### src/rtl/mips_mem_pkg.sv
// Shared definitions for the unified-memory arbiter: access width encodings,
// read-owner state type, default bus widths and the alignment check.
package mips_mem_pkg;

    localparam int unsigned ADDR_W_DEF = 32;
    localparam int unsigned DATA_W_DEF = 32;

    localparam logic [1:0] WIDTH_BYTE = 2'b00;
    localparam logic [1:0] WIDTH_HALF = 2'b01;
    localparam logic [1:0] WIDTH_WORD = 2'b10;
    localparam logic [1:0] WIDTH_RSVD = 2'b11;

    // Who owns the read data returning from memory in the following cycle
    typedef enum logic [1:0] {
        IDLE  = 2'd0,
        INSTR = 2'd1,
        DATA  = 2'd2,
        LOAD  = 2'd3
    } rd_owner_t;

    // Half needs addr[0]==0, word needs addr[1:0]==0, the reserved width always fails
    function automatic logic is_misaligned(input logic [1:0] width, input logic [1:0] addr_lo);
        logic mis;
        case (width)
            WIDTH_HALF: mis = addr_lo[0];
            WIDTH_WORD: mis = (addr_lo != 2'b00);
            WIDTH_RSVD: mis = 1'b1;
            default:    mis = 1'b0;
        endcase
        return mis;
    endfunction

endpackage

### src/rtl/mem_arb_starve_ctr.sv
// Saturating count of data grants won while fetch is waiting; force_i tells
// the arbiter to let fetch beat the data port once the run limit is reached.
module mem_arb_starve_ctr
    import mips_mem_pkg::*;
#(
    parameter int unsigned MAX_DATA_RUN = 4
) (
    input  logic clk,
    input  logic reset,
    input  logic i_req,
    input  logic i_gnt,
    input  logic d_gnt,
    output logic force_i
);

    localparam int unsigned      CNT_W   = $clog2(MAX_DATA_RUN + 1);
    localparam logic [CNT_W-1:0] CNT_MAX = CNT_W'(MAX_DATA_RUN);

    logic [CNT_W-1:0] r_cnt;

    // Count data wins against a pending fetch; a served or withdrawn fetch clears the run
    always_ff @(posedge clk) begin
        if (!reset) begin
            r_cnt <= '0;
        end else if (!i_req || i_gnt) begin
            r_cnt <= '0;
        end else if (d_gnt && (r_cnt != CNT_MAX)) begin
            r_cnt <= r_cnt + 1'b1;
        end
    end

    assign force_i = (r_cnt == CNT_MAX);

endmodule

### src/rtl/mem_arbiter.sv
// Unified single-port memory arbiter: loader > data > fetch, with fetch forced
// ahead of data after MAX_DATA_RUN consecutive data wins. Grant and memory
// command are combinational; read data is steered back one cycle later.
// Optional performance counters are built when MEM_ARB_PERF_EN is defined.
module mem_arbiter
    import mips_mem_pkg::*;
#(
    parameter int unsigned ADDR_W       = ADDR_W_DEF,
    parameter int unsigned DATA_W       = DATA_W_DEF,
    parameter int unsigned MAX_DATA_RUN = 4
) (
    input  logic              clk,
    input  logic              reset,
    input  logic              ld_req,
    input  logic [ADDR_W-1:0] ld_addr,
    input  logic [DATA_W-1:0] ld_wdata,
    output logic              ld_gnt,
    input  logic              d_req,
    input  logic              d_write,
    input  logic [ADDR_W-1:0] d_addr,
    input  logic [DATA_W-1:0] d_wdata,
    input  logic [1:0]        d_width,
    output logic              d_gnt,
    output logic              d_rvalid,
    output logic [DATA_W-1:0] d_rdata,
    output logic              d_misalign,
    input  logic              i_req,
    input  logic [ADDR_W-1:0] i_addr,
    output logic              i_gnt,
    output logic              i_rvalid,
    output logic [DATA_W-1:0] i_rdata,
    output logic              stall_if,
    output logic              m_en,
    output logic              m_we,
    output logic [ADDR_W-1:0] m_addr,
    output logic [DATA_W-1:0] m_wdata,
    output logic [1:0]        m_width,
    input  logic [DATA_W-1:0] m_rdata
`ifdef MEM_ARB_PERF_EN
    ,
    output logic [31:0]       perf_i_gnt,
    output logic [31:0]       perf_d_gnt,
    output logic [31:0]       perf_if_stall,
    output logic [31:0]       perf_starve_force
`endif
);

    rd_owner_t         r_rd_owner;
    rd_owner_t         w_owner_nxt;
    logic [ADDR_W-1:0] r_m_addr;
    logic [DATA_W-1:0] r_m_wdata;
    logic              r_d_misalign;
    logic              w_force_i;
    logic              w_d_mis;
    logic              w_take_i;
    logic              w_take_d;

    mem_arb_starve_ctr #(
        .MAX_DATA_RUN (MAX_DATA_RUN)
    ) u_starve (
        .clk     (clk),
        .reset   (reset),
        .i_req   (i_req),
        .i_gnt   (i_gnt),
        .d_gnt   (d_gnt),
        .force_i (w_force_i)
    );

    // Read-owner register: remembers which port the returning read belongs to
    always_ff @(posedge clk) begin
        if (!reset) begin
            r_rd_owner <= IDLE;
        end else begin
            r_rd_owner <= w_owner_nxt;
        end
    end

    // Priority select, owner next-state and memory command
    always_comb begin
        w_d_mis     = is_misaligned(d_width, d_addr[1:0]);
        w_take_i    = reset && !ld_req && i_req && (w_force_i || !d_req);
        w_take_d    = reset && !ld_req && d_req && !w_take_i;
        ld_gnt      = 1'b0;
        d_gnt       = 1'b0;
        i_gnt       = 1'b0;
        w_owner_nxt = IDLE;
        m_en        = 1'b0;
        m_we        = 1'b0;
        m_width     = WIDTH_BYTE;
        m_addr      = r_m_addr;
        m_wdata     = r_m_wdata;
        if (!reset) begin
            m_addr  = '0;
            m_wdata = '0;
        end else if (ld_req) begin
            ld_gnt      = 1'b1;
            w_owner_nxt = LOAD;
            m_en        = 1'b1;
            m_we        = 1'b1;
            m_addr      = ld_addr;
            m_wdata     = ld_wdata;
            m_width     = WIDTH_WORD;
        end else if (w_take_i) begin
            i_gnt       = 1'b1;
            w_owner_nxt = INSTR;
            m_en        = 1'b1;
            m_addr      = i_addr;
            m_width     = WIDTH_WORD;
        end else if (w_take_d) begin
            // A misaligned request is consumed but never reaches memory
            d_gnt = 1'b1;
            if (!w_d_mis) begin
                m_en    = 1'b1;
                m_we    = d_write;
                m_addr  = d_addr;
                m_width = d_width;
                if (d_write) begin
                    m_wdata = d_wdata;
                end else begin
                    w_owner_nxt = DATA;
                end
            end
        end
    end

    // Hold the last driven address/data through idle cycles; flag rejected data requests
    always_ff @(posedge clk) begin
        if (!reset) begin
            r_m_addr     <= '0;
            r_m_wdata    <= '0;
            r_d_misalign <= 1'b0;
        end else begin
            r_m_addr     <= m_addr;
            r_m_wdata    <= m_wdata;
            r_d_misalign <= d_gnt && w_d_mis;
        end
    end

    assign stall_if   = i_req && !i_gnt;
    assign d_misalign = r_d_misalign;
    assign i_rvalid   = (r_rd_owner == INSTR);
    assign d_rvalid   = (r_rd_owner == DATA);
    assign i_rdata    = i_rvalid ? m_rdata : '0;
    assign d_rdata    = d_rvalid ? m_rdata : '0;

`ifdef MEM_ARB_PERF_EN
    logic [31:0] r_perf_i_gnt;
    logic [31:0] r_perf_d_gnt;
    logic [31:0] r_perf_if_stall;
    logic [31:0] r_perf_starve_force;

    // Free-running event counters, wrapping modulo 2^32
    always_ff @(posedge clk) begin
        if (!reset) begin
            r_perf_i_gnt        <= '0;
            r_perf_d_gnt        <= '0;
            r_perf_if_stall     <= '0;
            r_perf_starve_force <= '0;
        end else begin
            if (i_gnt)                       r_perf_i_gnt        <= r_perf_i_gnt + 32'd1;
            if (d_gnt)                       r_perf_d_gnt        <= r_perf_d_gnt + 32'd1;
            if (stall_if)                    r_perf_if_stall     <= r_perf_if_stall + 32'd1;
            if (i_gnt && w_force_i && d_req) r_perf_starve_force <= r_perf_starve_force + 32'd1;
        end
    end

    assign perf_i_gnt        = r_perf_i_gnt;
    assign perf_d_gnt        = r_perf_d_gnt;
    assign perf_if_stall     = r_perf_if_stall;
    assign perf_starve_force = r_perf_starve_force;
`endif

endmodule

### config.mk
export PLATFORM = ihp-sg13g2
export DESIGN_NAME = mem_arbiter
export DESIGN_NICKNAME = d
export VERILOG_FILES = /design/src/rtl/mips_mem_pkg.sv /design/src/rtl/mem_arb_starve_ctr.sv /design/src/rtl/mem_arbiter.sv
export SDC_FILE = /design/constraint.sdc
export NUM_CORES = 1
export LEC_CHECK = 0
export BUFFER_PORTS_ARGS = -buffer_cell sg13g2_buf_2
export CORE_UTILIZATION = 40
export CTS_BUF_LIST = sg13g2_buf_8
export DETAILED_ROUTE_END_ITERATION = 10
export GPL_TIMING_DRIVEN = 0
export PLACE_DENSITY = 0.89
export SLEW_MARGIN = 20
export SYNTH_ARGS = -nofsm -noshare
export SYNTH_HDL_FRONTEND = slang
export SYNTH_SLANG_ARGS = --single-unit
### constraint.sdc
create_clock -name clk -period 1.03 [get_ports clk]
set_input_delay 0.103 -clock clk [delete_from_list [all_inputs] [get_ports clk]]
set_output_delay 0.103 -clock clk [all_outputs]
set_load 0.02 [all_outputs]
Word-level counts from Yosys, hierarchy flattened
Index checks and enable logic that the tools add are counted.
W data, S select, Z words.
{"block": "totals", "ff_bits": 70, "latch_bits": 0, "mem_bits_rw": 0, "rom_bits": 0, "in_bits": 200, "out_inout_bits": 139, "word_cells": 74, "memories": 0}
{"block": "classes", "addsub": 1, "mul": 0, "div": 0, "n_lt_le_gt_ge": 0, "eq_ne": 7, "n_shift": 0, "n_mux": 43, "bitwise": 1, "n_reduce_logical": 17}
{"operator": "$mux W32", "count": 13}
{"operator": "$mux W2", "count": 10}
{"operator": "$mux W1", "count": 19}
{"operator": "$logic_and A1 B1 Y1", "count": 8}
{"operator": "$eq A2 B2 Y1 const B", "count": 3}
{"operator": "$logic_not A1 Y1", "count": 5}
{"operator": "$eq A2 B1 Y1 const B", "count": 2}
{"operator": "$add A3 B1 Y3 const B", "count": 1}
{"operator": "$eq A3 B3 Y1 const B", "count": 1}
{"operator": "$ne A3 B3 Y1 const B", "count": 1}
{"operator": "$pmux W1 S3", "count": 1}
{"operator": "$logic_or A1 B1 Y1", "count": 2}
{"operator": "$reduce_bool A2 Y1", "count": 1}
{"operator": "$reduce_or A2 Y1", "count": 1}
{"operator": "$not A1 Y1", "count": 1}

Longest topological paths before layout
Gate-level depths: netlist (run 1).
{"block": "logic_depth", "depth_word": 11, "ltp_mapped": 7, "ltp_nobuf": 5}

Modules after synthesis
Synthesis (run 1) repeated with hierarchy kept, for this count alone.
{"block": "hier_totals", "cells_unflattened": 728, "area_unflattened_um2": 9872.2}
{"module": "mem_arbiter", "instances": 1, "cells_each": 713, "area_each_um2": 9590.9, "seq_area_each_um2": 3282.2}
{"module": "mem_arb_starve_ctr", "instances": 1, "cells_each": 15, "area_each_um2": 281.2, "seq_area_each_um2": 147.0}

Worst setup path after synthesis (run 1)
OpenSTA, ideal clock, no wires.
{"block": "synth_path", "kind": "register -> output", "start": "register u_starve.r_cnt[2]", "end": "output port m_addr[0]", "t_arrival_ps": 990, "required_ps": 927, "setup_slack_ps": -63, "stages_incl_launch_ff": 8, "n_path_buf": 2, "cell_sequence": "dfrbpq_1 > nor2b_2 > a21o_1 > buf_2 > nor3_2 > buf_8 > a22oi_1 > o21ai_1"}
{"block": "synth_between", "elab_chain_cells": 9}
{"item": "start, declared", "line_no": "mem_arb_starve_ctr.sv:19", "rtl": "logic [CNT_W-1:0] r_cnt;"}
{"item": "start signal, assigned", "line_no": "mem_arb_starve_ctr.sv:28", "rtl": "r_cnt <= r_cnt + 1'b1;"}
{"item": "$eq A3 B3 Y1 (*)", "line_no": "mem_arb_starve_ctr.sv:32", "rtl": "assign force_i = (r_cnt == CNT_MAX);"}
{"item": "$logic_or A1 B1 Y1 (*)", "line_no": "mem_arbiter.sv:81", "rtl": "w_take_i = reset && !ld_req && i_req && (w_force_i || !d_req);"}
{"item": "$logic_and A1 B1 Y1 (*)", "line_no": "mem_arbiter.sv:81"}
{"item": "$logic_not A1 Y1", "line_no": "mem_arbiter.sv:82", "rtl": "w_take_d = reset && !ld_req && d_req && !w_take_i;"}
{"item": "$logic_and A1 B1 Y1", "line_no": "mem_arbiter.sv:82"}
{"item": "$mux W32", "line_no": "mem_arbiter.sv:109", "rtl": "end else if (w_take_d) begin"}
{"item": "$mux W32 (*)", "line_no": "mem_arbiter.sv:103", "rtl": "end else if (w_take_i) begin"}
{"item": "$mux W32 (*)", "line_no": "mem_arbiter.sv:95", "rtl": "end else if (ld_req) begin"}
{"item": "$mux W32 (*)", "line_no": "mem_arbiter.sv:92", "rtl": "if (!reset) begin"}
{"item": "end, declared", "line_no": "mem_arbiter.sv:35", "rtl": "output logic [ADDR_W-1:0] m_addr,"}
Mark *: on every way between the ends. The rest lies on a longest branch, timed or not.

Worst setup path in the final report (run 1)
{"block": "layout_path", "start": "register u_starve.r_cnt[2]", "end": "output port m_addr[22]"}
Same word-level chain as after synthesis.

==> results.sh, run 1 <==
export IMPL_status="finished with violations"
export IMPL_violations="max-fanout violations, negative setup slack"
export IMPL_power_frac_seq_pct=47.8
export IMPL_p_clk_share_pct=25.9
export IMPL_place_ws_ps=-573
export IMPL_area_growth_pct=107
export IMPL_combPwrFrac_pct=26.3
export IMPL_num_vias=7140
export IMPL_grt_pass1_vias=6341
export IMPL_ys_top_cells_by_area="dfrbpq_1, a21oi_1, o21ai_1, a22oi_1, and2_1"
export IMPL_synth_distinct_cells=29
export IMPL_reg2reg_depth=10
export IMPL_setup_viol=192
export IMPL_grt_usage_pct=14.1
export IMPL_path_class="reg -> out"
export IMPL_register_area_um2=3440
export IMPL_cp_endpoint="m_addr[22]"
export IMPL_clock_root_buffer="buf_8"
export IMPL_wl_per_cell_um=36.9
export IMPL_grt_pass1_wl_um=48600
export IMPL_setup_ws_ps=-632
export IMPL_hp_class="in -> reg"
export IMPL_cap_violations=0
export IMPL_final_common_cell="buf_2"
export IMPL_relSlewSlack_pct=88.2
export IMPL_grt_max_degree=17
export IMPL_tritoncts="done"
export IMPL_drt_iter0_markers=688
export IMPL_core_um2=19100
export IMPL_power_switching_mw=2.02
export IMPL_arrival_ps=1560
export IMPL_synth_ff_type="dfrbpq_1"
export IMPL_cp_max_fo=6
export IMPL_final_period_utilization_pct=161
export IMPL_wl_um=41600
export IMPL_n_antenna_cell=0
export IMPL_gp_congestion=0.601
export IMPL_synthCells=553
export IMPL_r2r_slack_ps=-340
export IMPL_drv_fanout=1
export IMPL_syn_cell_area_um2=7940
export IMPL_layout_common_cells="buf_2, buf_8, o21ai_1, a21oi_2, buf_1"
export IMPL_synth_top_area_share_pct=43.2
export IMPL_viasPerCell=6.34
export IMPL_rsz0062_at_grt="yes"
export IMPL_syn_avg_cell_area_um2=14.4
export IMPL_final_max_slew_viol_count=0
export IMPL_cts_buffer_depth=2
export IMPL_fin_crit_ps=1660
export IMPL_cp_start_kind="flip-flop"
export IMPL_worstMarginPinSlew_ps=295
export IMPL_dieArea_um2=30900
export IMPL_port_buffers=338
export IMPL_cp_end_kind="output pin"
export IMPL_setup_tns_ps=-51500
export IMPL_crit_required_ps=930
export IMPL_p_int_mw=6.22
export IMPL_dp_hpwl_um=24300
export IMPL_insertion_delay_ps=230
export IMPL_synth_seq_cells=70
export IMPL_postRouteAntennaNets=0
export IMPL_die_x_um=176
export IMPL_initial_core_util_pct=41.5
export IMPL_cellPowerDensity_nw_per_um2=502
export IMPL_total_leakage_power_nw=410
export IMPL_htree_levels=4
export IMPL_max_vdd_ir_drop_mv=5.94
export IMPL_synth_warning_count=1
export IMPL_finalHoldViolations=0
export IMPL_fin_skew_ps=8.24
export IMPL_crit_start="u_starve.r_cnt[2]$_SDFFE_PP0P_"
export IMPL_die_h_um=176
export IMPL_final_util_pct=85.8
export IMPL_reg2reg_from="u_starve.r_cnt[2]$_SDFFE_PP0P_"
export IMPL_antenna_found_initial=0
export IMPL_multi_input_area_um2=4640
export IMPL_fmax_mhz=602
export IMPL_cts_made_buffers=17
export IMPL_clock_sinks=70
export IMPL_fin_hold_ws_ps=81.6
export IMPL_seq_area_frac_synth_pct=43.2
export IMPL_fin_nets=1318
export IMPL_rows=36
export IMPL_nWellTaps=0
export IMPL_synth_top_area_cell="dfrbpq_1"
export IMPL_cts_clk_slew_worst_paths_ps=30
export IMPL_io_pins=339
export IMPL_power_mw=8.25
export IMPL_swShare_pct=24.5
export IMPL_first_pass_iters=5
export IMPL_grt_overflow_total=0
export IMPL_rr_endpoint="r_m_addr[28]$_SDFF_PN0_"
export IMPL_drive_gt1_share_pct=53.6
export IMPL_drc_errors=0
export IMPL_fill_cells=570
-- metrics by stage --
step                      std cells  cell area, um2
after floorplan                 622            8630
after detailed placement       1006           12000
after global routing           1126           16400
after CTS                      1105           14500
final                          1126           16400
after global placement          960           11700
-- power by group through the flow --
| stage | clock (mW) | combinational, mW | sequential [mW] |
|---|---|---|---|
| 6_report | 2.13 | 2.17 | 3.94 |
| 3_3_place_gp | 0 | 1.30 | 3.95 |
| 4_1_cts | 2.08 | 1.67 | 3.93 |
| 5_1_grt | 2.24 | 2.28 | 3.95 |
| 3_5_place_dp | 0 | 1.37 | 3.95 |
| 2_1_floorplan | 0 | 0.707 | 3.94 |
-- how the worst min path moves through the flow --
stage | startpoint | end | slack [ps] | cells past startpoint
final | d_write | r_rd_owner[1]$_SDFF_PN0_ | 80 | 2
after global routing | d_write | r_rd_owner[1]$_SDFF_PN0_ | 70 | 2
after CTS | d_write | r_rd_owner[1]$_SDFF_PN0_ | 30 | 2
after detailed placement | d_write | r_rd_owner[1]$_SDFF_PN0_ | 270 | 2
after global placement | d_write | r_rd_owner[1]$_SDFF_PN0_ | 270 | 2
after floorplan | d_write | r_rd_owner[1]$_SDFF_PN0_ | 180 | 1
-- Yosys cell counts (2+ instances only) --
master    count
and3_1        2
nor2b_1      36
nor2b_2       2
buf_2        14
and2_1       66
dfrbpq_1     70
a22oi_1      63
nand2_1      38
nand4_1       2
a21oi_1      99
inv_1         5
a21o_1        3
buf_1        31
nor2_1        4
o21ai_1      99
buf_8         6
-- cells by family after synthesis --
logic type	synth area share (%)
compound gates	32.1
simple gates	17.5
flops	43.2
buf+inv	6.56
xor+xnor	0.366
mux	0.229
other cells	0.0914
-- layout make-up --
cell class                      instances  area share [%]
Multi-Input combinational cell        426            28.3
Clock buffer                           17            2.44
Inverter                                5           0.177
Timing Repair Buffer                  479            39.3
Tie cell                               70            3.09
Buffer                                 49            5.49
Sequential cell                        70            20.9
Clock inverter                         10           0.331
-- what timing repair did --
action                                  CTS  global route
hold buffers                              0             0
resized for setup                       196           185
endpoints found under the setup margin  192           196
setup buffers                            75            61
pin swaps                                75           144
-- flip-flops by register name, indices dropped and copies added, names as in the netlist --
register and flops:
d_misalign 1, r_m_addr 32, r_m_wdata 32, r_rd_owner 2, u_starve.r_cnt 3
-- worst max-delay path, cell delays in order, from the launching register on --
cell and delay (ps):
dfrbpq_1 180, nor2b_2 160, a21o_1 160, buf_8 90
nor3_2 40, buf_2 120, buf_2 100, a22oi_1 170
o21ai_1 170, buf_2 140
-- routing by layer --
layer	GRT usage [%]	wire length [um]	vias to the layer above
Metal2	36.3	19700	3430
Metal3	20.6	16200	605
Metal4	1.24	5670	7
Metal5	0	33	-
Metal1	-	-	3098
(Power assumes the default switching activity.)
==> run 2: changes to the inputs <==
==> constraint.sdc (replaced) <==
create_clock -name clk -period 1.03 [get_ports clk]
set_input_delay 0.0515 -clock clk [delete_from_list [all_inputs] [get_ports clk]]
set_output_delay 0.0515 -clock clk [all_outputs]
set_load 0.02 [all_outputs]
==> run 2 against run 1 <==
  * The flow still finishes with violations (max-fanout violations, negative setup slack)
  * Largest cell class unchanged
  * Global-route usage grew 1.1 points
  * Non-clock buffer count decreased by 4
  * Flip-flop and latch count unchanged
  * Critical endpoint is now m_wdata[4]
  * Highest routed layer unchanged
==> results.sh, run 2 (synthesized netlist as in run 1, its figures left out) <==
export IMPL_drt_iter0_markers=671
export IMPL_initial_core_util_pct=41.5
export IMPL_first_pass_iters=5
export IMPL_max_vdd_ir_drop_mv=14.7
export IMPL_wl_per_cell_um=33.9
export IMPL_grt_overflow_total=0
export IMPL_grt_pass1_wl_um=51900
export IMPL_clock_sinks=70
export IMPL_cellPowerDensity_nw_per_um2=507
export IMPL_port_buffers=338
export IMPL_core_um2=19100
export IMPL_dieArea_um2=30900
export IMPL_drv_fanout=1
export IMPL_cp_start_kind="flip-flop"
export IMPL_cp_end_kind="output pin"
export IMPL_rows=36
export IMPL_arrival_ps=1400
export IMPL_hp_class="in -> reg"
export IMPL_grt_usage_pct=15.2
export IMPL_crit_required_ps=980
export IMPL_path_class="reg -> out"
export IMPL_use_metal3_pct=20.7
export IMPL_crit_path_top_delay_cell="dfrbpq_2"
export IMPL_antenna_found_initial=0
export IMPL_violations="max-fanout violations, negative setup slack"
export IMPL_tritoncts="done"
export IMPL_io_pins=339
export IMPL_cp_max_fo=8
export IMPL_final_max_slew_viol_count=0
export IMPL_fin_skew_ps=6.26
export IMPL_setup_viol=188
export IMPL_finalHoldViolations=0
export IMPL_worstMarginPinSlew_ps=257
export IMPL_finalInstanceArea_um2=16000
export IMPL_dpl_cell_area_um2=12000
export IMPL_area_growth_pct=101
export IMPL_dp_hpwl_um=24700
export IMPL_fmax_mhz=688
export IMPL_fin_hold_ws_ps=62.5
export IMPL_nWellTaps=0
export IMPL_clock_root_buffer="buf_8"
export IMPL_setup_tns_ps=-38280
export IMPL_path_cells="nor2b_2, buf_1, a21oi_2, and4_1, buf_8, buf_16, buf_16, a21oi_2, a21oi_2, buf_8"
export IMPL_die_h_um=176
export IMPL_htree_levels=4
export IMPL_insertion_delay_ps=230
export IMPL_gp_congestion=0.607
export IMPL_layout_common_cells="buf_2, buf_8, buf_1, o21ai_1, a21oi_2"
export IMPL_total_leakage_power_nw=413
export IMPL_metal4_usage_pct=2.29
export IMPL_final_period_utilization_pct=141
export IMPL_grt_pass1_vias=6531
export IMPL_setup_ws_ps=-423
export IMPL_fin_crit_ps=1450
export IMPL_drive_gt1_share_pct=51.8
export IMPL_top_usage_layer="Metal2"
export IMPL_cts_clk_slew_worst_paths_ps=30
export IMPL_wl_um=38000
export IMPL_relSlewSlack_pct=89.8
export IMPL_grt_use_metal2_pct=40.1
export IMPL_reg_largest_list="r_m_addr x32, r_m_wdata x32, u_starve.r_cnt x3"
export IMPL_postRouteAntennaNets=0
export IMPL_die_x_um=176
export IMPL_drc_errors=0
export IMPL_critPathMaxStageDelay_ps=180
export IMPL_cts_buffer_depth=2
export IMPL_instances_no_fill=1122
export IMPL_num_vias=6832
export IMPL_path_common_cell="a21oi_2"
export IMPL_dp_cells=1006
export IMPL_grt_max_degree=17
export IMPL_cap_violations=0
export IMPL_rsz0062_at_grt="yes"
export IMPL_viasPerCell=6.09
export IMPL_cts_made_buffers=17
export IMPL_fin_nets=1314
export IMPL_final_common_cell="buf_2"
export IMPL_n_antenna_cell=0
export IMPL_status="finished with violations"
run 2: cell types whose count changed in the layout (fill, tap and decap cells not counted), sizes merged:
cell / previous run / this run
buf: 545 / 540
dlygate4sd3: 0 / 1
run 2: area by class of cell:
class / count / area (um2)
sequential: 70 / 3440
buffer: 49 / 875
fill: 655 / 3170
clock inverter: 10 / 54.4
multi-input combinational: 426 / 4600
clock buffer: 17 / 401
tie: 70 / 508
inverter: 5 / 27.2
timing repair buffer: 475 / 6070
run 2: worst paths after layout:
kind	from	to	slack, ps	depth (start not counted)
min	d_addr[23]	r_m_addr[23]$_SDFF_PN0_	60	3
max	u_starve.r_cnt[2]$_SDFFE_PP0P_	m_wdata[4]	-420	10
min reg2reg	r_m_wdata[2]$_SDFF_PN0_	r_m_wdata[2]$_SDFF_PN0_	300	2
max reg2reg	u_starve.r_cnt[2]$_SDFFE_PP0P_	r_m_wdata[25]$_SDFF_PN0_	-350	12
run 2: power breakdown:
part	internal (mW)	switching, mW
logic	1.06	1.01
registers	3.89	0.0452
clock network	1.23	0.853
total	6.18	1.91
run 2: stage by stage:
stage | util, % | worst slack (ps) | power, mW
2_1_floorplan | - | 3.30 | 4.65
3_3_place_gp | 61.0 | -211 | 5.24
3_5_place_dp | 62.7 | -484 | 5.32
4_1_cts | 79.9 | -380 | 7.83
5_1_grt | 83.5 | -527 | 8.33
6_report | 83.5 | -423 | 8.09
run 2: what timing repair did:
action / in CTS / in global routing
pin swaps: 144 / 45
gates resized for setup: 244 / 86
endpoints found under the hold margin: 1 / 0
cloned: 0 / 0
hold buffers: 1 / 0
setup buffers: 101 / 20
setup endpoints to repair: 182 / 196
run 2: layer usage:
| metal | wire length, um | vias to the layer above |
|---|---|---|
| Metal3 | 14900 | 466 |
| Metal4 | 3570 | 2 |
| Metal1 | - | 3091 |
| Metal2 | 19500 | 3273 |
| Metal5 | 12 | - |
run 2: worst max-delay path: cells and delay by family (launching register included):
| kind | cells | cell delay, ps |
|---|---|---|
| and+or+nand+nor | 2 | 270 |
| AOI/OAI and AO/OA | 3 | 280 |
| DFF | 1 | 180 |
| buffers and inverters | 5 | 440 |
